This design was run with a modified .lib file in place of the original IHP SG13G2 PDK's. Gate delays, capacitances and power were changed (see the excerpt below), so these are not the results of the original IHP SG13G2. The PDK's .lef, .gds and wire RC files are unchanged.

===== src/rtl/imem_boot_loader.sv =====
// imem_boot_loader: receives a program image as a byte stream over valid/ready.
// It assembles little-endian 32-bit words and writes them sequentially into
// instruction memory. out_done_load_inst releases the core once the image is in.
// Image format: 4-byte little-endian word count N, then N little-endian words.
// Optional build macro IMEM_BOOT_CHECKSUM_EN adds one trailing checksum byte.
// That byte is the XOR of every image byte, including the length bytes.
module imem_boot_loader #(
    parameter int unsigned              ADDR_WIDTH = 64,
    parameter logic [ADDR_WIDTH-1:0]    BASE_ADDR  = '0,
    parameter int unsigned              MAX_WORDS  = 1024
) (
    input  logic                  in_Clk,
    input  logic                  Rst,
    input  logic [7:0]            in_byte,
    input  logic                  in_byte_valid,
    output logic                  out_byte_ready,
    output logic                  out_wr_en,
    output logic [ADDR_WIDTH-1:0] out_wr_addr,
    output logic [31:0]           out_wr_data,
    output logic                  out_done_load_inst,
    output logic                  out_load_err
);

    typedef enum logic [2:0] {
        S_LEN,
        S_DATA,
        S_CHK,
        S_DONE,
        S_ERR
    } state_e;

`ifdef IMEM_BOOT_CHECKSUM_EN
    localparam state_e S_END = S_CHK;
`else
    localparam state_e S_END = S_DONE;
`endif

    state_e                  state_q, state_d;
    logic [1:0]              byte_idx_q;
    logic [31:0]             word_cnt_q;
    logic [31:0]             len_q;
    logic [31:0]             word_q;
    logic                    ready_q;
    logic                    wr_en_q;
    logic [ADDR_WIDTH-1:0]   wr_addr_q;
    logic [31:0]             wr_data_q;
    logic                    done_q;
    logic                    err_q;
`ifdef IMEM_BOOT_CHECKSUM_EN
    logic [7:0]              csum_q;
    logic [7:0]              csum_d;
`endif

    logic                    accept;
    logic                    last_byte;
    logic [31:0]             len_d;
    logic [31:0]             word_d;
    logic [31:0]             word_cnt_d;

    // A byte moves only when the host offers it and the loader advertised ready.
    assign accept     = in_byte_valid && ready_q;
    assign last_byte  = (byte_idx_q == 2'd3);
    // Shifting in from the top lands the first byte of each group in bits [7:0].
    assign len_d      = {in_byte, len_q[31:8]};
    assign word_d     = {in_byte, word_q[31:8]};
    assign word_cnt_d = word_cnt_q + 32'd1;
`ifdef IMEM_BOOT_CHECKSUM_EN
    assign csum_d     = csum_q ^ in_byte;
`endif

    // Next-state decision for the load sequence; only accepted bytes advance it.
    always_comb begin
        // NOTE: every always_comb output gets a default first so no path can leave it unassigned and infer a latch.
        state_d = state_q;
        if (accept) begin
            unique case (state_q)
                S_LEN: begin
                    if (last_byte) begin
                        if (len_d == 32'd0) begin
                            state_d = S_END;
                        end else if (len_d > 32'(MAX_WORDS)) begin
                            state_d = S_ERR;
                        end else begin
                            state_d = S_DATA;
                        end
                    end
                end
                S_DATA: begin
                    if (last_byte && (word_cnt_d == len_q)) begin
                        state_d = S_END;
                    end
                end
`ifdef IMEM_BOOT_CHECKSUM_EN
                S_CHK: begin
                    state_d = (in_byte == csum_q) ? S_DONE : S_ERR;
                end
`endif
                default: begin
                    state_d = state_q;
                end
            endcase
        end
    end

    // State, counters, word assembly and registered outputs.
    always_ff @(posedge in_Clk) begin
        // NOTE: sequential state uses non-blocking assignments so every register samples pre-edge values.
        if (Rst) begin
            state_q    <= S_LEN;
            byte_idx_q <= 2'd0;
            word_cnt_q <= 32'd0;
            len_q      <= 32'd0;
            ready_q    <= 1'b0;
            wr_en_q    <= 1'b0;
            wr_addr_q  <= BASE_ADDR;
            wr_data_q  <= 32'd0;
            done_q     <= 1'b0;
            err_q      <= 1'b0;
`ifdef IMEM_BOOT_CHECKSUM_EN
            csum_q     <= 8'd0;
`endif
            // NOTE: word_q is deliberately not reset. Clearing byte_idx_q discards any partial word, because stale bytes are shifted out before the next write.
        end else begin
            state_q <= state_d;
            ready_q <= (state_d == S_LEN) || (state_d == S_DATA) || (state_d == S_CHK);
            done_q  <= (state_d == S_DONE);
            err_q   <= (state_d == S_ERR);
            wr_en_q <= 1'b0;
            if (accept) begin
                unique case (state_q)
                    S_LEN: begin
                        len_q      <= len_d;
                        byte_idx_q <= byte_idx_q + 2'd1;
`ifdef IMEM_BOOT_CHECKSUM_EN
                        csum_q     <= csum_d;
`endif
                    end
                    S_DATA: begin
                        word_q     <= word_d;
                        byte_idx_q <= byte_idx_q + 2'd1;
`ifdef IMEM_BOOT_CHECKSUM_EN
                        csum_q     <= csum_d;
`endif
                        if (last_byte) begin
                            wr_en_q    <= 1'b1;
                            wr_data_q  <= word_d;
                            wr_addr_q  <= BASE_ADDR + (ADDR_WIDTH'(word_cnt_q) << 2);
                            word_cnt_q <= word_cnt_d;
                        end
                    end
                    default: begin
                        byte_idx_q <= byte_idx_q;
                    end
                endcase
            end
        end
    end

    assign out_byte_ready     = ready_q;
    assign out_wr_en          = wr_en_q;
    assign out_wr_addr        = wr_addr_q;
    assign out_wr_data        = wr_data_q;
    assign out_done_load_inst = done_q;
    assign out_load_err       = err_q;

endmodule


===== config.mk =====
export PLATFORM = ihp-sg13g2
export DESIGN_NAME = imem_boot_loader
export DESIGN_NICKNAME = d
export VERILOG_FILES = /design/src/rtl/imem_boot_loader.sv
export SDC_FILE = /design/constraint.sdc
export NUM_CORES = 1
export LEC_CHECK = 0
export BUFFER_PORTS_ARGS = -buffer_cell sg13g2_buf_2
export CAP_MARGIN = 20
export CELL_PAD_IN_SITES_DETAIL_PLACEMENT = 0
export CELL_PAD_IN_SITES_GLOBAL_PLACEMENT = 1
export CORE_UTILIZATION = 47
export CTS_CLUSTER_DIAMETER = 30
export DETAILED_ROUTE_END_ITERATION = 8
export LIB_FILES = /design/modified/sg13g2_stdcell_typ_1p20V_25C.lib
export PLACE_DENSITY = 0.9
export SKIP_CTS_REPAIR_TIMING = 1
export SLEW_MARGIN = 5
export SYNTH_ARGS = -nofsm -noshare
export SYNTH_HDL_FRONTEND = slang
export SYNTH_SLANG_ARGS = --single-unit

===== constraint.sdc =====
create_clock -name in_Clk -period 2 [get_ports in_Clk]
set_input_delay 0.1 -clock in_Clk [delete_from_list [all_inputs] [get_ports in_Clk]]
set_output_delay 0.1 -clock in_Clk [all_outputs]
set_load 0.05 [all_outputs]

===== ihp-sg13g2_excerpts/config.mk =====
# Some lines of ihp-sg13g2/config.mk
# A value set with ?= is a default, which the design's own settings replace.
export DONT_USE_CELLS += \
sg13g2_lgcp_1 \
sg13g2_sighold \
sg13g2_slgcp_1 \
sg13g2_dfrbp_2
export IO_PLACER_V ?= Metal2
export IO_PLACER_H ?= Metal3
export CORE_MARGIN ?= 17.5
export PLACE_DENSITY ?= 0.65
export MIN_ROUTING_LAYER    ?= Metal2
export MAX_ROUTING_LAYER    ?= Metal5

===== ihp-sg13g2_excerpts/tech.lef =====
# Some lines of ihp-sg13g2/lef/sg13g2_tech.lef
LAYER Metal1
  TYPE ROUTING ;
  DIRECTION HORIZONTAL ;
  PITCH 0.42 ;
  WIDTH 0.16 ;
END Metal1
LAYER Metal2
  TYPE ROUTING ;
  DIRECTION VERTICAL ;
  PITCH 0.48 ;
  WIDTH 0.20 ;
END Metal2
LAYER Metal3
  TYPE ROUTING ;
  DIRECTION HORIZONTAL ;
  PITCH 0.42 ;
  WIDTH 0.20 ;
END Metal3
LAYER Metal4
  TYPE ROUTING ;
  DIRECTION VERTICAL ;
  PITCH 0.48 ;
  WIDTH 0.20 ;
END Metal4
LAYER Metal5
  TYPE ROUTING ;
  DIRECTION HORIZONTAL ;
  PITCH 0.42 ;
  WIDTH 0.20 ;
END Metal5
# Some lines of ihp-sg13g2/lef/sg13g2_stdcell.lef
SITE CoreSite
  CLASS CORE ;
  SIZE 0.48 BY 3.78 ;
END CoreSite

===== ihp-sg13g2_excerpts/setRC.tcl =====
# Some lines of ihp-sg13g2/setRC.tcl
# Resistance in kohm and capacitance in pF, per um of wire. Final timing uses extracted values instead.
set_layer_rc -layer Metal2 -resistance 2.53519E-03 -capacitance 1.69121E-04
set_layer_rc -layer Metal3 -resistance 1.54329E-03 -capacitance 1.82832E-04
set_layer_rc -layer Metal4 -resistance 6.31424E-04 -capacitance 1.66454E-04
set_layer_rc -layer Metal5 -resistance 6.84051E-04 -capacitance 8.57431E-05
set_wire_rc -signal -resistance 2.07259E-03 -capacitance 1.73072E-04
set_wire_rc -clock -resistance 2.48603E-03 -capacitance 1.44812E-04

===== ihp-sg13g2_excerpts/modified/cells.lib =====
/* modified .lib: these are not the original PDK's values */
/* Excerpt of the modified library that the flow read. Cells: for some kinds of gate, the type with
   the most total area after synthesis of the first run. Some cells of the worst setup path after
   layout of the first run are included. Delay tables are given for some arcs of that path, cut to
   the rows and columns near its slews and loads. Where several tables fit an arc's edges, the
   slowest sets its delay; tables that set no delay on this path are left out. Further tables are
   examples, with their first few index points only. Other cells, attributes and tables are omitted.
   */
/* /design/modified/sg13g2_stdcell_typ_1p20V_25C.lib (modified) */
library (sg13g2_stdcell_typ_1p20V_25C) {
  delay_model : table_lookup;
  capacitive_load_unit (1,pf);
  leakage_power_unit : "1pW";
  time_unit : "1ns";
  voltage_unit : "1V";
  input_threshold_pct_fall : 50;
  input_threshold_pct_rise : 50;
  nom_voltage : 1.2;
  output_threshold_pct_fall : 50;
  output_threshold_pct_rise : 50;
  slew_lower_threshold_pct_fall : 20;
  slew_lower_threshold_pct_rise : 20;
  slew_upper_threshold_pct_fall : 80;
  slew_upper_threshold_pct_rise : 80;
  power_lut_template (POWER_7x7ds1) {
    variable_1 : input_transition_time;
    variable_2 : total_output_net_capacitance;
  }
  lu_table_template (TIMING_DELAY_7x7ds1) {
    variable_1 : input_net_transition;
    variable_2 : total_output_net_capacitance;
  }
  power_lut_template (passive_POWER_7x1ds1) {
    variable_1 : input_transition_time;
  }
  cell (sg13g2_a21oi_1) {
    area : 9.072;
    cell_leakage_power : 107.608;
    pin (Y) {
      direction : "output";
      function : "!((A1*A2)+B1)";
      internal_power () {
        related_pin : "B1";
        rise_power (POWER_7x7ds1) {
          index_1 ("0.0186, 0.0966, 0.174");
          index_2 ("0.001, 0.0234");
          values ( \
            "0.00257959, 0.00309428", \
            "0.00251122, 0.00280801", \
            "0.00268836, 0.00271996" \
          );
        }
      }
    }
    pin (A1) {
      direction : "input";
      capacitance : 0.00271253;
    }
    pin (A2) {
      direction : "input";
      capacitance : 0.00274454;
    }
    pin (B1) {
      direction : "input";
      capacitance : 0.00259046;
    }
  }
  cell (sg13g2_a22oi_1) {
    area : 10.8486;
    pin (Y) {
      direction : "output";
      function : "!((A1*A2)+(B1*B2))";
      timing () {
        related_pin : "A2";
        timing_sense : negative_unate;
        timing_type : combinational;
        when : "(A1 * B1)";
        cell_rise (TIMING_DELAY_7x7ds1) {
          index_1 ("0.0186, 0.0966");
          index_2 ("0.001, 0.0234");
          values ( \
            "0.0595497, 0.186405", \
            "0.0886941, 0.219172" \
          );
        }
      }
    }
    pin (A1) {
      direction : "input";
      capacitance : 0.00279325;
    }
    pin (A2) {
      direction : "input";
      capacitance : 0.00278612;
    }
    pin (B1) {
      direction : "input";
      capacitance : 0.00273408;
    }
    pin (B2) {
      direction : "input";
      capacitance : 0.00271385;
    }
  }
  cell (sg13g2_and4_1) {
    area : 14.5152;
    cell_leakage_power : 124.565;
    pin (X) {
      direction : "output";
      function : "(A*B*C*D)";
      timing () {
        related_pin : "A";
        timing_sense : positive_unate;
        timing_type : combinational;
        cell_rise (TIMING_DELAY_7x7ds1) {
          index_1 ("0.0186, 0.0966");
          index_2 ("0.001, 0.0234, 0.039");
          values ( \
            "0.0910264, 0.15732, 0.193774", \
            "0.115088, 0.18193, 0.21832" \
          );
        }
      }
    }
    pin (A) {
      direction : "input";
      capacitance : 0.00232237;
    }
    pin (B) {
      direction : "input";
      capacitance : 0.00244587;
    }
    pin (C) {
      direction : "input";
      capacitance : 0.00244137;
    }
    pin (D) {
      direction : "input";
      capacitance : 0.00244917;
    }
  }
  cell (sg13g2_buf_1) {
    area : 7.2576;
    cell_leakage_power : 95.9758;
    pin (X) {
      direction : "output";
      function : "A";
      timing () {
        related_pin : "A";
        timing_sense : positive_unate;
        timing_type : combinational;
        cell_rise (TIMING_DELAY_7x7ds1) {
          index_1 ("0.0186, 0.0966");
          index_2 ("0.001, 0.0234");
          values ( \
            "0.0377727, 0.0876394", \
            "0.0630605, 0.113413" \
          );
        }
      }
    }
    pin (A) {
      direction : "input";
      capacitance : 0.0024671;
    }
  }
  cell (sg13g2_dfrbpq_1) {
    area : 48.9888;
    cell_leakage_power : 433.939;
    pin (Q) {
      direction : "output";
      function : "IQ";
      timing () {
        related_pin : "CLK";
        timing_sense : non_unate;
        timing_type : rising_edge;
        cell_rise (TIMING_DELAY_7x7ds1) {
          index_1 ("0.0186, 0.0966");
          index_2 ("0.001, 0.0234");
          values ( \
            "0.112545, 0.15952", \
            "0.139596, 0.186985" \
          );
        }
      }
    }
    pin (CLK) {
      direction : "input";
      capacitance : 0.00276968;
      internal_power () {
        rise_power (passive_POWER_7x1ds1) {
          index_1 ("0.0186, 0.0966, 0.174");
          values ( \
            "0.00817463, 0.00788877, 0.00790831" \
          );
        }
      }
    }
    pin (D) {
      direction : "input";
      capacitance : 0.00141962;
    }
    pin (RESET_B) {
      direction : "input";
      capacitance : 0.00508666;
    }
    ff (IQ,IQN) {
      clear : "RESET_B'";
      clocked_on : "CLK";
      next_state : "D";
    }
  }
  cell (sg13g2_inv_1) {
    area : 5.4432;
    cell_leakage_power : 49.7725;
    pin (Y) {
      direction : "output";
      function : "!(A)";
      timing () {
        related_pin : "A";
        timing_sense : negative_unate;
        timing_type : combinational;
        cell_rise (TIMING_DELAY_7x7ds1) {
          index_1 ("0.0186, 0.0966, 0.174");
          index_2 ("0.001, 0.0234");
          values ( \
            "0.0217986, 0.0899907", \
            "0.0422234, 0.135022", \
            "0.0524269, 0.170692" \
          );
        }
      }
    }
    pin (A) {
      direction : "input";
      capacitance : 0.00326889;
    }
  }
  cell (sg13g2_mux2_1) {
    area : 18.144;
    cell_leakage_power : 234.022;
    pin (X) {
      direction : "output";
      function : "(!S*A0)+(S*A1)";
      timing () {
        related_pin : "S";
        timing_sense : negative_unate;
        timing_type : combinational;
        when : "(A0 * !A1)";
        cell_fall (TIMING_DELAY_7x7ds1) {
          index_1 ("0.0966, 0.174, 0.3294, 0.6408");
          index_2 ("0.001, 0.0234, 0.039");
          values ( \
            "0.21843, 0.302256, 0.348292", \
            "0.245448, 0.329124, 0.37535", \
            "0.284203, 0.367999, 0.414097", \
            "0.34089, 0.424716, 0.470935" \
          );
        }
      }
    }
    pin (A0) {
      direction : "input";
      capacitance : 0.00222444;
    }
    pin (A1) {
      direction : "input";
      capacitance : 0.00230769;
    }
    pin (S) {
      direction : "input";
      capacitance : 0.00404025;
    }
  }
  cell (sg13g2_nand2_1) {
    area : 7.2576;
    cell_leakage_power : 40.6228;
    pin (Y) {
      direction : "output";
      function : "!(A*B)";
      internal_power () {
        related_pin : "B";
        rise_power (POWER_7x7ds1) {
          index_1 ("0.0186, 0.0966");
          index_2 ("0.001, 0.0234");
          values ( \
            "0.00191815, 0.00206323", \
            "0.00176814, 0.00192937" \
          );
        }
      }
    }
    pin (A) {
      direction : "input";
      capacitance : 0.00279935;
    }
    pin (B) {
      direction : "input";
      capacitance : 0.00288878;
    }
  }
  cell (sg13g2_nand3_1) {
    area : 9.072;
    pin (Y) {
      direction : "output";
      function : "!(A*B*C)";
      timing () {
        related_pin : "B";
        timing_sense : negative_unate;
        timing_type : combinational;
        cell_fall (TIMING_DELAY_7x7ds1) {
          index_1 ("0.0186, 0.0966");
          index_2 ("0.001, 0.0234");
          values ( \
            "0.043185, 0.152801", \
            "0.0642337, 0.180683" \
          );
        }
      }
    }
    pin (A) {
      direction : "input";
      capacitance : 0.00279338;
    }
    pin (B) {
      direction : "input";
      capacitance : 0.00291921;
    }
    pin (C) {
      direction : "input";
      capacitance : 0.00288979;
    }
  }
  cell (sg13g2_nor2_1) {
    area : 7.2576;
    cell_leakage_power : 53.071;
    pin (Y) {
      direction : "output";
      function : "!(A+B)";
    }
    pin (A) {
      direction : "input";
      capacitance : 0.00228051;
    }
    pin (B) {
      direction : "input";
      capacitance : 0.00218929;
    }
  }
  cell (sg13g2_nor4_2) {
    area : 21.7728;
    pin (Y) {
      direction : "output";
      function : "!(A+B+C+D)";
      timing () {
        related_pin : "B";
        timing_sense : negative_unate;
        timing_type : combinational;
        cell_rise (TIMING_DELAY_7x7ds1) {
          index_1 ("0.174, 0.3294, 0.6408");
          index_2 ("0.001, 0.0468, 0.078");
          values ( \
            "0.142353, 0.411976, 0.589839", \
            "0.164194, 0.450631, 0.629451", \
            "0.190547, 0.519405, 0.706037" \
          );
        }
      }
    }
    pin (A) {
      direction : "input";
      capacitance : 0.00431916;
    }
    pin (B) {
      direction : "input";
      capacitance : 0.00428787;
    }
    pin (C) {
      direction : "input";
      capacitance : 0.00425404;
    }
    pin (D) {
      direction : "input";
      capacitance : 0.00415048;
    }
  }
  cell (sg13g2_o21ai_1) {
    area : 9.072;
    cell_leakage_power : 116.509;
    pin (Y) {
      direction : "output";
      function : "!((A1+A2)*B1)";
      timing () {
        related_pin : "A1";
        timing_sense : negative_unate;
        timing_type : combinational;
        cell_rise (TIMING_DELAY_7x7ds1) {
          index_1 ("0.0186, 0.0966");
          index_2 ("0.001, 0.0234");
          values ( \
            "0.0661731, 0.221391", \
            "0.0943948, 0.253472" \
          );
        }
      }
    }
    pin (A1) {
      direction : "input";
      capacitance : 0.0032704;
    }
    pin (A2) {
      direction : "input";
      capacitance : 0.00324038;
    }
    pin (B1) {
      direction : "input";
      capacitance : 0.00311334;
    }
  }
  cell (sg13g2_or4_1) {
    area : 14.5152;
    cell_leakage_power : 106.734;
    pin (X) {
      direction : "output";
      function : "(A+B+C+D)";
      timing () {
        related_pin : "D";
        timing_sense : positive_unate;
        timing_type : combinational;
        cell_fall (TIMING_DELAY_7x7ds1) {
          index_1 ("0.0186, 0.0966, 0.174");
          index_2 ("0.001, 0.0234, 0.039");
          values ( \
            "0.157603, 0.254732, 0.301655", \
            "0.186565, 0.28409, 0.330588", \
            "0.213414, 0.311386, 0.358225" \
          );
        }
      }
    }
    pin (A) {
      direction : "input";
      capacitance : 0.00232906;
    }
    pin (B) {
      direction : "input";
      capacitance : 0.00224744;
    }
    pin (C) {
      direction : "input";
      capacitance : 0.00221795;
    }
    pin (D) {
      direction : "input";
      capacitance : 0.00214406;
    }
  }
  cell (sg13g2_tiehi) {
    area : 7.2576;
    cell_leakage_power : 30.775;
    pin (L_HI) {
      direction : "output";
      function : "1";
    }
  }
  cell (sg13g2_xnor2_1) {
    area : 14.5152;
    cell_leakage_power : 91.5405;
    pin (Y) {
      direction : "output";
      function : "!(A^B)";
      timing () {
        related_pin : "A";
        timing_sense : non_unate;
        timing_type : combinational;
        cell_rise (TIMING_DELAY_7x7ds1) {
          index_1 ("0.0186, 0.0966, 0.174");
          index_2 ("0.001, 0.0234");
          values ( \
            "0.0500444, 0.171502", \
            "0.0753828, 0.201096", \
            "0.0911234, 0.226658" \
          );
        }
      }
    }
    pin (A) {
      direction : "input";
      capacitance : 0.00528448;
    }
    pin (B) {
      direction : "input";
      capacitance : 0.00478301;
    }
  }
}

Results with the modified .lib:
Yosys cells after proc, flatten, opt, wreduce, memory -nomap -nowiden
Index checks and enable logic that the tools add are counted.
{"block": "classes", "addsub": 2, "mul": 0, "n_div": 0, "n_lt_le_gt_ge": 1, "n_eq_ne": 7, "shifts": 0, "n_mux": 7, "n_bitwise": 3, "n_reduce_logical": 13}
{"operator": "$add 32x1->32 const B", "count": 1}
{"operator": "$eq 32x32->1", "count": 1}
{"operator": "$gt 32x11->1 const B", "count": 1}
{"operator": "$logic_not 32->1", "count": 1}
{"operator": "$mux 3", "count": 5}
{"operator": "$eq 3x1->1 const B", "count": 2}
{"operator": "$eq 3x2->1 const B", "count": 2}
{"operator": "$logic_not 3->1", "count": 2}
{"operator": "$pmux 3 s2", "count": 1}
{"operator": "$reduce_and 3->1", "count": 2}
{"operator": "$reduce_and 2->1", "count": 2}
{"operator": "$eq 3x3->1 const B", "count": 1}
{"operator": "$not 1->1", "count": 3}
{"operator": "$reduce_or 3->1", "count": 1}
{"operator": "$add 2x1->2 const B", "count": 1}
{"operator": "$eq 2x2->1 const B", "count": 1}
{"operator": "$logic_and 1x1->1", "count": 2}
{"operator": "$logic_or 1x1->1", "count": 2}
{"operator": "$reduce_or 2->1", "count": 1}
{"operator": "$mux 1", "count": 1}
{"block": "word_totals", "ff_bits": 169, "latch_bits": 0, "ramBits": 0, "romBits": 0, "input_bits": 11, "output_inout_bits": 100, "word_cells": 44, "mem_count": 0}

Logic depth before layout (Yosys ltp)
Gate-level depths: netlist of the first run.
{"block": "logic_depth", "ltp_word": 9, "ltp_mapped": 10, "ltp_nobuf": 7}

Worst setup path after synthesis of the first run
No wires, ideal clock.
{"block": "synth_timing", "kind": "flip-flop to flip-flop", "from": "register word_cnt_q[10]", "to": "register done_q (netlist: out_done_load_inst)", "setup_time_ns": 0.092, "arrival_time_ns": 1.366, "required_ns": 1.908, "path_slack_ns": 0.542, "stages_incl_launch_ff": 10, "path_buffers": 2, "period_less_slack_ns": 1.458, "cell_sequence": "dfrbpq_1 > buf_16 > nand4_1 > buf_4 > or2_1 > or4_1 > mux2_1 > or4_1 > or4_1 > o21ai_1"}
{"block": "synth_via", "elab_chain_len": 7}
{"item": "from (decl)", "line": "40", "source": "logic [31:0] word_cnt_q;"}
{"item": "from (signal assigned)", "line": "148", "source": "word_cnt_q <= word_cnt_d;"}
{"item": "$add 32x1->32", "line": "66", "source": "assign word_cnt_d = word_cnt_q + 32'd1;"}
{"item": "$eq 32x32->1", "line": "89", "source": "if (last_byte && (word_cnt_d == len_q)) begin"}
{"item": "$logic_and 1x1->1", "line": "89"}
{"item": "$mux 3", "line": "89"}
{"item": "$pmux 3 s2", "line": "76", "source": "unique case (state_q)"}
{"item": "$mux 3", "line": "75", "source": "if (accept) begin"}
{"item": "$eq 3x2->1", "line": "126", "source": "done_q <= (state_d == S_DONE);"}
{"item": "to (signal assigned)", "line": "126"}
{"item": "to (decl)", "line": "47", "source": "logic done_q;"}
No other way between the ends.
A chain may end at the register's enable or synchronous reset.

Worst setup path after layout of the first run
{"block": "layout_timing", "from": "register word_cnt_q[5]", "to": "register done_q (netlist: out_done_load_inst)"}
The elaborated chain is that of the path after synthesis.

Cells and area after synthesis of the first run, for the excerpt's cell types
{"lib_cell": "dfrbpq_1", "count": 161, "area_um2": 7887.2}
{"lib_cell": "nand2_1", "count": 222, "area_um2": 1611.2}
{"lib_cell": "a21oi_1", "count": 107, "area_um2": 970.7}
{"lib_cell": "buf_1", "count": 88, "area_um2": 638.7}
{"lib_cell": "mux2_1", "count": 30, "area_um2": 544.3}
{"lib_cell": "xnor2_1", "count": 32, "area_um2": 464.5}
{"lib_cell": "nor2_1", "count": 49, "area_um2": 355.6}
{"lib_cell": "nand3_1", "count": 32, "area_um2": 290.3}
{"lib_cell": "and4_1", "count": 8, "area_um2": 116.1}
{"lib_cell": "inv_1", "count": 17, "area_um2": 92.5}
{"lib_cell": "o21ai_1", "count": 10, "area_um2": 90.7}
{"lib_cell": "nor4_2", "count": 4, "area_um2": 87.1}
{"lib_cell": "or4_1", "count": 6, "area_um2": 87.1}
{"lib_cell": "a22oi_1", "count": 8, "area_um2": 86.8}
{"lib_cell": "tiehi", "count": 1, "area_um2": 7.3}
{"lib_cell": "other types (20)", "count": 166, "area_um2": 2068.4}
{"lib_cell": "all cells", "count": 941, "area_um2": 15398.5}

Cell delays on the worst setup path of the routed design of the first run
Loads are pin plus wire capacitance. Wire resistance can move a delay away from a plain table lookup.
{"block": "layout_launch", "kind": "flip-flop to flip-flop", "launch_clock_arrival_ns": 0.2817}
{"lib_cell": "dfrbpq_1", "pins": "CLK to Q", "edges": "rise to rise", "input_wire_delay_ns": 0.0000, "in_slew_ns": 0.0201, "load_cap_pF": 0.0197, "arc_delay_ns": 0.1522}
{"lib_cell": "buf_1", "pins": "A to X", "edges": "rise to rise", "input_wire_delay_ns": 0.0001, "in_slew_ns": 0.0629, "load_cap_pF": 0.0233, "arc_delay_ns": 0.1019}
{"lib_cell": "nand4_1", "pins": "B to Y", "edges": "rise to fall", "input_wire_delay_ns": 0.0004, "in_slew_ns": 0.0771, "load_cap_pF": 0.0356, "arc_delay_ns": 0.2982}
{"lib_cell": "nor4_2", "pins": "B to Y", "edges": "fall to rise", "input_wire_delay_ns": 0.0010, "in_slew_ns": 0.3301, "load_cap_pF": 0.0227, "arc_delay_ns": 0.3002}
{"lib_cell": "mux2_1", "pins": "S to X", "edges": "rise to fall", "input_wire_delay_ns": 0.0003, "in_slew_ns": 0.2475, "load_cap_pF": 0.0034, "arc_delay_ns": 0.2729}
{"lib_cell": "a22oi_1", "pins": "A2 to Y", "edges": "fall to rise", "input_wire_delay_ns": 0.0000, "in_slew_ns": 0.0464, "load_cap_pF": 0.0047, "arc_delay_ns": 0.0909}
{"lib_cell": "nand3_1", "pins": "B to Y", "edges": "rise to fall", "input_wire_delay_ns": 0.0000, "in_slew_ns": 0.0827, "load_cap_pF": 0.0101, "arc_delay_ns": 0.1072}
{"lib_cell": "or4_1", "pins": "D to X", "edges": "fall to fall", "input_wire_delay_ns": 0.0002, "in_slew_ns": 0.0877, "load_cap_pF": 0.0113, "arc_delay_ns": 0.2279}
{"lib_cell": "o21ai_1", "pins": "A1 to Y", "edges": "fall to rise", "input_wire_delay_ns": 0.0002, "in_slew_ns": 0.0754, "load_cap_pF": 0.0033, "arc_delay_ns": 0.1027}
{"block": "layout_path_end", "arrival_time_ns": 1.9378, "required_ns": 2.1861, "path_slack_ns": 0.2483}

Results with the modified .lib:
==> flow_summary.yaml, run 1 <==
floorplanning:
  fp-row-count: 47
  die_w_um: 216
  ios: 111
  coreArea_um2: 32100
  tap_cells: 0
  initial_utilization_pct: 48.0
  die_h_um: 216
  dieArea_um2: 46700
cells_and_area:
  area_growth_pct: 20.9
  layout-drive-gt1-share_pct: 11.0
  fillCellCount: 1734
  post-route-util_pct: 58.1
  nets: 1244
  finalNonFillerCells: 1232
  n_antenna_cell: 0
  fin_area_um2: 18600
route:
  totalWireLength_mm: 29.6
  viasPerCell: 5.58
  vias: 6873
  drcViolationCount: 0
  drt_iter0_drc: 318
  ant_nets: 0
  first_pass_iters: 5
  wl_per_cell_um: 24.0
placement:
  pre_cts_ws_ns: 0.287
  dp.cells: 1173
  gp_routability_congestion: 0.534
  placed_area_um2: 17000
  dp_hpwl_mm: 22.9
  numPortBuffers: 78
outcome:
  status: "finished, violations left"
  failed_checks: "fanout limit"
cts:
  clockRootBuffer: "buf_8"
  clockBufferDepth: 3
  clock_sinks: 161
  cts_tree: "done"
  path_clk_slew_ns: 0.02
  cts_buffers: 49
  htree_levels: 5
  clk_latency_ns: 0.28
setup_path:
  cpPeakStageDelay_ns: 0.30
  worst_path_max_delay_cell: "nand4_1"
  arrival_ns: 1.94
  start_kind: "register"
  path_class: "reg -> reg"
  path_max_fanout: 7
  critical_path_required_ns: 2.19
  crit_chain: "buf_1 > nand4_1 > nor4_2 > mux2_1 > a22oi_1 > nand3_1 > or4_1 > o21ai_1"
  cp-end-kind: "register"
sta:
  postLayoutSetupSlackWorst_ns: 0.248
  fin_setup_tns_ns: 0
  slew_viol_final: 0
  skew_ns: 0.00618
  worst_hold_slack_ns: 0.163
  fin_crit_ns: 1.75
  final.period_utilization_pct: 87.6
  drv_fanout: 1
  rsz0062_at_grt: "false"
  fmax_mhz: 571
  tightest_slew_ns: 0.376
  finalSetupViolations: 0
  slew_headroom_pct: 85.0
  hold_violations: 0
synthesis:
  ys_seq_area_share_pct: 51.2
  syn_area_um2: 15400
  yosysUniqueCellTypes: 35
  synthFlopType: "dfrbpq_1"
  syn_area_per_cell_um2: 16.4
  netlist_instances: 941
  ys_seq_elements: 161
  yosysWarnings: 1
power_and_ir_drop:
  power_frac_clock_pct: 50.2
  fin_total_pwr_mw: 7.00
  p_switching_mw: 1.29
  p_seq_share_pct: 46.7
  switching_share_pct: 18.5
  intPower_mw: 5.70
  combPwrFrac_pct: 3.1
  max-vdd-ir-drop_v: 0.00878
  leakage_nw: 553
  p_per_area_nw_per_um2: 376
worst_hold_path:
  hold_path.class: "in -> reg"
global_routing:
  track_usage_pct: 8.43
  grt_pass1_wl_mm: 46.7
  antenna_found_initial: 0
  grt_pass1_vias: 7131
  overflow: 0
  grt_max_degree: 17
job:
  drv_cap: 0
==> area by class of cell <==
cell class | count | area, µm² | share of cell area (%)
sequential | 161 | 7890 | 42.4
multi-input combinational | 649 | 6320 | 34.0
clock buffer | 50 | 1510 | 8.13
tie | 193 | 1400 | 7.52
timing repair buffer | 162 | 1400 | 7.51
inverter | 17 | 92.5 | 0.497
==> power by group through the flow <==
stage / logic (mW) / clock network (mW) / registers [mW]
final: 0.216 / 3.51 / 3.27
after global routing: 0.239 / 3.69 / 3.27
after CTS: 0.195 / 3.55 / 3.27
after detailed placement: 0.195 / 0 / 3.29
after global placement: 0.194 / 0 / 3.29
after floorplan: 0.170 / 0 / 3.28
==> sequential cells by signal (all words and copies together) (netlist names) <==
name / count
out_wr_addr: 32
out_wr_en: 1
word_q: 24
out_load_err: 1
word_cnt_q: 32
out_done_load_inst: 1
out_byte_ready: 1
out_wr_data: 32
byte_idx_q: 2
state_q: 3
len_q: 32
==> worst paths after layout <==
kind,startpoint,to,slack [ns],cells after the start
worst min register to register,word_q[13],out_wr_data[5],0.22,2
worst max-delay path,word_cnt_q[5],out_done_load_inst,0.25,8
worst max register to register,word_cnt_q[5],out_done_load_inst,0.25,8
worst min-delay path,in_byte_valid,byte_idx_q[0],0.16,6
==> cells by family after synthesis <==
kind of cell | synth area share (%)
xor+xnor | 5.47
mux | 3.53
compound gates | 8.51
other cells | 0.0943
simple gates | 23.6
buf+inv | 7.62
flops | 51.2
==> synthesized netlist by cell type, types with 2 or more instances <==
library cell | number | area share, %
nand2_1 | 222 | 10
dfrbpq_1 | 161 | 51
a21oi_1 | 107 | 6.3
buf_1 | 88 | 4.1
nor2_1 | 49 | 2.3
nand3_1 | 32 | 1.9
xnor2_1 | 32 | 3.0
mux2_1 | 30 | 3.5
xor2_1 | 26 | 2.5
nor3_1 | 21 | 1.2
nand4_1 | 20 | 1.4
nor4_1 | 20 | 1.4
inv_1 | 17 | 0.60
and2_1 | 11 | 0.65
o21ai_1 | 10 | 0.59
buf_2 | 9 | 0.53
buf_8 | 9 | 1.4
a22oi_1 | 8 | 0.56
and3_1 | 8 | 0.66
and4_1 | 8 | 0.75
a21o_1 | 7 | 0.58
nor2b_1 | 7 | 0.41
or4_1 | 6 | 0.57
a221oi_1 | 5 | 0.47
nand3b_1 | 5 | 0.41
buf_4 | 4 | 0.38
nor4_2 | 4 | 0.57
or3_1 | 4 | 0.33
nand2b_1 | 3 | 0.18
buf_16 | 2 | 0.59
nand2_2 | 2 | 0.14
==> per-layer routing <==
metal   wire length [µm]  global-route usage (%)  up-vias
Metal5                16                       0        -
Metal4               823                  0.0655        4
Metal1                 -                       -     3640
Metal2             14600                    19.6     3070
Metal3             14200                    14.5      159
==> cell usage in the layout (no fill, tap or decap) <==
cell,count
nand2_1,222
dfrbpq_1,161
tiehi,161
a21oi_1,107
buf_2,79
buf_1,75
nor2_1,49
buf_8,33
nand3_1,32
xnor2_1,32
tielo,32
mux2_1,30
xor2_1,26
nor3_1,21
nor4_1,20
nand4_1,20
inv_1,17
buf_16,16
and2_1,11
o21ai_1,10
dlygate4sd3_1,9
and3_1,8
and4_1,8
a22oi_1,8
a21o_1,7
nor2b_1,7
or4_1,6
a221oi_1,5
nand3b_1,5
nor4_2,4
or3_1,4
nand2b_1,3
nand2_2,2
or2_1,1
nor3_2,1
==> worst max-delay path, delay by kind of cell, from the launching register on <==
family,cells,cell delay [ns]
buffers and inverters,1,0.10
AO/OA/AOI/OAI,2,0.19
flip-flops,1,0.15
multiplexers,1,0.27
AND/OR/NAND/NOR,4,0.94
No activity file was read; power rests on OpenSTA's default activity.
==> run 2, diff against run 1 <==
--- a/config.mk
+++ b/config.mk
@@ -9,11 +9,12 @@
 export CAP_MARGIN = 20
 export CELL_PAD_IN_SITES_DETAIL_PLACEMENT = 0
 export CELL_PAD_IN_SITES_GLOBAL_PLACEMENT = 1
-export CORE_UTILIZATION = 47
+export CORE_UTILIZATION = 48
+export CTS_BUF_LIST = sg13g2_buf_4 sg13g2_buf_8
 export CTS_CLUSTER_DIAMETER = 30
 export DETAILED_ROUTE_END_ITERATION = 8
 export LIB_FILES = /design/modified/sg13g2_stdcell_typ_1p20V_25C.lib
-export PLACE_DENSITY = 0.9
+export PLACE_DENSITY = 0.92
 export SKIP_CTS_REPAIR_TIMING = 1
 export SLEW_MARGIN = 5
 export SYNTH_ARGS = -nofsm -noshare
Results with the modified .lib:
==> run 2 against run 1 <==
Compared with the run above:
- flip-flop and latch count is the same
- clock-buffer cell count shrank 1
- largest cell class unchanged
- the run still ends with fanout limit unresolved
- clock skew grew 0.0087 ns
- cell count shrank 0.41%
- utilization shrank 0.71 points
==> flow_summary.yaml, run 2 (synthesis gave the netlist of run 1 again) <==
outcome:
  status: "finished, violations left"
  failed_checks: "fanout limit"
cells_and_area:
  mostFrequentLayoutCells: "nand2_1, dfrbpq_1, tiehi, a21oi_1, buf_2"
  area_growth_pct: 18.1
  nets: 1239
  fillCellCount: 1758
  layout-drive-gt1-share_pct: 10.9
  fin_area_um2: 18200
  mostFrequentLayoutCell: "nand2_1"
  finalNonFillerCells: 1227
  seq_area_um2: 7890
  n_antenna_cell: 0
  multi_input_area_um2: 6320
placement:
  dp.cells: 1172
  dp_hpwl_mm: 23.0
  placed_area_um2: 16900
  numPortBuffers: 78
  gp_routability_congestion: 0.531
  pre_cts_ws_ns: 0.292
setup_path:
  crit-reg2reg-launch: "word_cnt_q[1]"
  critical_path_required_ns: 2.13
  worst_path_max_delay_cell: "or4_1"
  path_buf_inv: 1
  crit_chain: "nand4_1 > buf_1 > nor4_1 > nand3_1 > a221oi_1 > nand4_1 > or4_1 > o21ai_1"
  path_class: "reg -> reg"
  cpPeakStageDelay_ns: 0.29
  crit_path_start: "word_cnt_q[1]"
  cp-end-kind: "register"
  arrival_ns: 1.87
  path_max_fanout: 8
  critPathMostFrequentCell: "nand4_1"
  critical_path.top_delay_family: "simple AND/OR/NAND/NOR gates"
  start_kind: "register"
floorplanning:
  die_w_um: 214
  initial_utilization_pct: 48.5
  fp-row-count: 47
  tap_cells: 0
  ios: 111
  dieArea_um2: 45800
  die_h_um: 214
  coreArea_um2: 31700
worst_hold_path:
  hold_start: "Rst"
  hold_path.class: "in -> reg"
sta:
  finalSetupViolations: 0
  slew_headroom_pct: 86.0
  skew_ns: 0.0149
  fin_crit_ns: 1.75
  fin_setup_tns_ns: 0
  tightest_slew_ns: 0.351
  fmax_mhz: 573
  final.period_utilization_pct: 87.3
  slew_viol_final: 0
  drv_fanout: 1
  rsz0062_at_grt: "false"
  hold_violations: 0
  postLayoutSetupSlackWorst_ns: 0.255
route:
  first_pass_iters: 4
  wl_per_cell_um: 24.0
  vias: 6893
  drt_iter0_drc: 327
  wl_metal2_mm: 15.0
  viasPerCell: 5.62
  ant_nets: 0
  route.metal3.wl_mm: 13.7
  drcViolationCount: 0
  metal4WireLength_um: 733
  totalWireLength_mm: 29.4
cts:
  clk_latency_ns: 0.23
  clockBufferDepth: 3
  path_clk_slew_ns: 0.02
  htree_levels: 5
  cts_buffers: 49
  cts_tree: "done"
  clock_sinks: 161
  clockRootBuffer: "buf_8"
global_routing:
  overflow: 0
  grt_pass1_wl_mm: 46.5
  antenna_found_initial: 0
  grt_pass1_vias: 7186
  track_usage_pct: 8.69
  grt_max_degree: 17
power_and_ir_drop:
  p_switching_mw: 1.18
  combPwrFrac_pct: 3.4
  p_per_area_nw_per_um2: 346
  switching_share_pct: 18.7
  power_frac_clock_pct: 44.7
  leakage_nw: 543
  intPower_mw: 5.11
  max-vdd-ir-drop_v: 0.00759
  p_seq_share_pct: 51.9
job:
  drv_cap: 0
run 2: cell count changes in the layout (fill, tap and decap cells not counted), sizes merged:
| cell | change |
|---|---|
| dlygate4sd3 | -4 |
| buf | -2 |
| inv | +1 |
run 2: area by class of cell:
class                      instances  area share, %
multi-input combinational        649           34.8
timing repair buffer             157           7.29
inverter                          17          0.509
tie                              193           7.70
sequential                       161           43.4
clock inverter                     1         0.0299
clock buffer                      49           6.35
run 2: path summary, 6_finish.rpt:
| kind | endpoint | slack, ns | depth (start not counted) |
|---|---|---|---|
| max | out_done_load_inst | 0.25 | 8 |
| min | word_cnt_q[25] | 0.03 | 2 |
| max reg2reg | out_done_load_inst | 0.25 | 8 |
| min reg2reg | out_wr_data[1] | 0.22 | 2 |
run 2: stage by stage:
step	power, mW	hold slack, ns	util (%)
floorplan	3.45	0.185	-
detailed placement	3.48	0.216	53.4
finish	6.29	0.0312	57.3
global route	6.49	0.00326	57.3
global placement	3.48	0.216	53.4
CTS	6.31	0.00941	57.1
run 2: power groups by stage:
stage	combinational, mW	clock, mW	sequential, mW
4_1_cts	0.197	2.84	3.27
3_3_place_gp	0.194	0	3.29
3_5_place_dp	0.196	0	3.29
2_1_floorplan	0.170	0	3.28
5_1_grt	0.235	2.99	3.27
6_report	0.213	2.81	3.27
run 2: layer usage:
layer   track usage, %  vias up  share of wire [%]
Metal1               -     3638                  -
Metal2            20.7     3113                 51
Metal3            14.6      140                 47
Metal4          0.0193        2                2.5
Metal5               0        -             0.0034
==> run 3, diff against run 2 <==
--- a/config.mk
+++ b/config.mk
@@ -9,6 +9,7 @@
 export CAP_MARGIN = 20
 export CELL_PAD_IN_SITES_DETAIL_PLACEMENT = 0
 export CELL_PAD_IN_SITES_GLOBAL_PLACEMENT = 1
+export CORE_ASPECT_RATIO = 0.75
 export CORE_UTILIZATION = 48
 export CTS_BUF_LIST = sg13g2_buf_4 sg13g2_buf_8
 export CTS_CLUSTER_DIAMETER = 30
Results with the modified .lib:
==> run 3 against run 2 <==
Compared with the run above:
- the flow still finishes with violations (fanout limit)
- via count shrank 2.4%
- maximum frequency decreased by 0.31%
- largest cell class unchanged
- critical path type unchanged
- routed wire length grew 0.70%
- highest routed layer unchanged
==> flow_summary.yaml, run 3 (synthesis gave the netlist of run 1 again) <==
global_routing:
  grt_pass1_vias: 7056
  track_usage_pct: 8.62
  grt_max_degree: 17
  antenna_found_initial: 0
  grt_pass1_wl_mm: 46.8
  overflow: 0
route:
  wl_per_cell_um: 24.2
  totalWireLength_mm: 29.6
  ant_nets: 0
  viasPerCell: 5.49
  first_pass_iters: 5
  vias: 6725
  drcViolationCount: 0
  drt_iter0_drc: 254
worst_hold_path:
  hold_start: "in_byte[1]"
  min_path_cells: 3
  hold_path.class: "in -> reg"
  min_to: "len_q[25]"
setup_path:
  reg2reg_slack_ns: 0.25
  reg2reg_depth: 8
  cp-end-kind: "register"
  path_class: "reg -> reg"
  arrival_ns: 1.87
  path_max_fanout: 7
  critical_path_required_ns: 2.12
  rr_endpoint: "out_done_load_inst"
  start_kind: "register"
  crit-reg2reg-launch: "word_cnt_q[6]"
cells_and_area:
  mostFrequentLayoutCells: "nand2_1, dfrbpq_1, tiehi, a21oi_1, buf_2"
  layout-drive-gt1-share_pct: 11.0
  mostFrequentLayoutCell: "nand2_1"
  nets: 1236
  seq_area_um2: 7890
  post-route-util_pct: 58.1
  n_antenna_cell: 0
  multi_input_area_um2: 6320
  area_growth_pct: 17.8
  fillCellCount: 1676
cts:
  path_clk_slew_ns: 0.02
  clock_sinks: 161
  clockBufferDepth: 3
  cts_buffers: 49
  clockRootBuffer: "buf_8"
  cts_tree: "done"
  htree_levels: 5
  clk_latency_ns: 0.23
outcome:
  status: "finished, violations left"
  failed_checks: "fanout limit"
floorplanning:
  initial_utilization_pct: 49.3
  fp-row-count: 40
  dieArea_um2: 46000
  die_h_um: 190
  coreArea_um2: 31200
  die_w_um: 242
  tap_cells: 0
  ios: 111
placement:
  numPortBuffers: 78
  gp_routability_congestion: 0.507
  dp_hpwl_mm: 23.4
power_and_ir_drop:
  leakage_nw: 532
  p_seq_share_pct: 52.2
  intPower_mw: 5.11
  switching_share_pct: 18.5
  p_per_area_nw_per_um2: 346
  max-vdd-ir-drop_v: 0.00954
  power_frac_clock_pct: 44.5
  combPwrFrac_pct: 3.3
  p_switching_mw: 1.16
sta:
  finalSetupViolations: 0
  fin_crit_ns: 1.75
  fmax_mhz: 571
  tightest_slew_ns: 0.334
  final.period_utilization_pct: 87.5
  drv_fanout: 1
  slew_viol_final: 0
  fin_setup_tns_ns: 0
  skew_ns: 0.00834
  rsz0062_at_grt: "false"
  hold_violations: 0
  slew_headroom_pct: 86.7
job:
  drv_cap: 0
run 3: cell count changes in the layout (fill, tap and decap cells not counted), sizes merged:
cell         before  now
buf             201  202
dlygate4sd3       5    1
run 3: per-layer routing:
layer | routed length (µm) | up-vias | GRT usage (%)
Metal5 | 7 | - | 0
Metal4 | 563 | 2 | 0.00951
Metal3 | 15000 | 129 | 16.0
Metal2 | 14100 | 2948 | 18.7
Metal1 | - | 3646 | -
run 3: final cells by class:
type	count	area share (%)
clock inverter	1	0.0300
sequential	161	43.5
tie	193	7.72
clock buffer	49	6.37
inverter	17	0.510
timing repair buffer	154	7.00
multi-input combinational	649	34.9
run 3: worst max path at each step:
| stage | startpoint | end | slack, ns | cells past startpoint |
|---|---|---|---|---|
| floorplan | word_cnt_q[10] | out_done_load_inst | 0.54 | 9 |
| global placement | word_cnt_q[1] | out_done_load_inst | 0.37 | 8 |
| detailed placement | word_cnt_q[1] | out_done_load_inst | 0.32 | 8 |
| CTS | word_cnt_q[1] | out_done_load_inst | 0.30 | 8 |
| global route | word_cnt_q[1] | out_done_load_inst | 0.11 | 8 |
| finish | word_cnt_q[6] | out_done_load_inst | 0.25 | 8 |
run 3: through the flow:
step                area, µm²  cells  power (mW)  hold WS, ns  setup slack (ns)
floorplan               16800   1132        3.45        0.185             0.542
global placement        17000   1173        3.49        0.214             0.370
detailed placement      17000   1173        3.49        0.215             0.316
CTS                     18100   1223        6.29     -0.00974             0.300
global route            18100   1224        6.47      0.00652             0.114
finish                  18100   1224        6.27       0.0367             0.250
run 3: power groups by stage:
| stage | Combinational (mW) | Clock [mW] | Sequential (mW) |
|---|---|---|---|
| 2_1_floorplan | 0.170 | 0 | 3.28 |
| 4_1_cts | 0.198 | 2.82 | 3.27 |
| 3_3_place_gp | 0.196 | 0 | 3.29 |
| 5_1_grt | 0.230 | 2.96 | 3.27 |
| 3_5_place_dp | 0.197 | 0 | 3.29 |
| 6_report | 0.209 | 2.79 | 3.27 |
run 3: critical path: stages, from the launching register on:
cell	delay [ns]
dfrbpq_1	0.16
buf_1	0.11
nand4_1	0.29
nor2_1	0.29
a22oi_1	0.11
a221oi_1	0.11
nand4_1	0.18
or4_1	0.30
o21ai_1	0.11
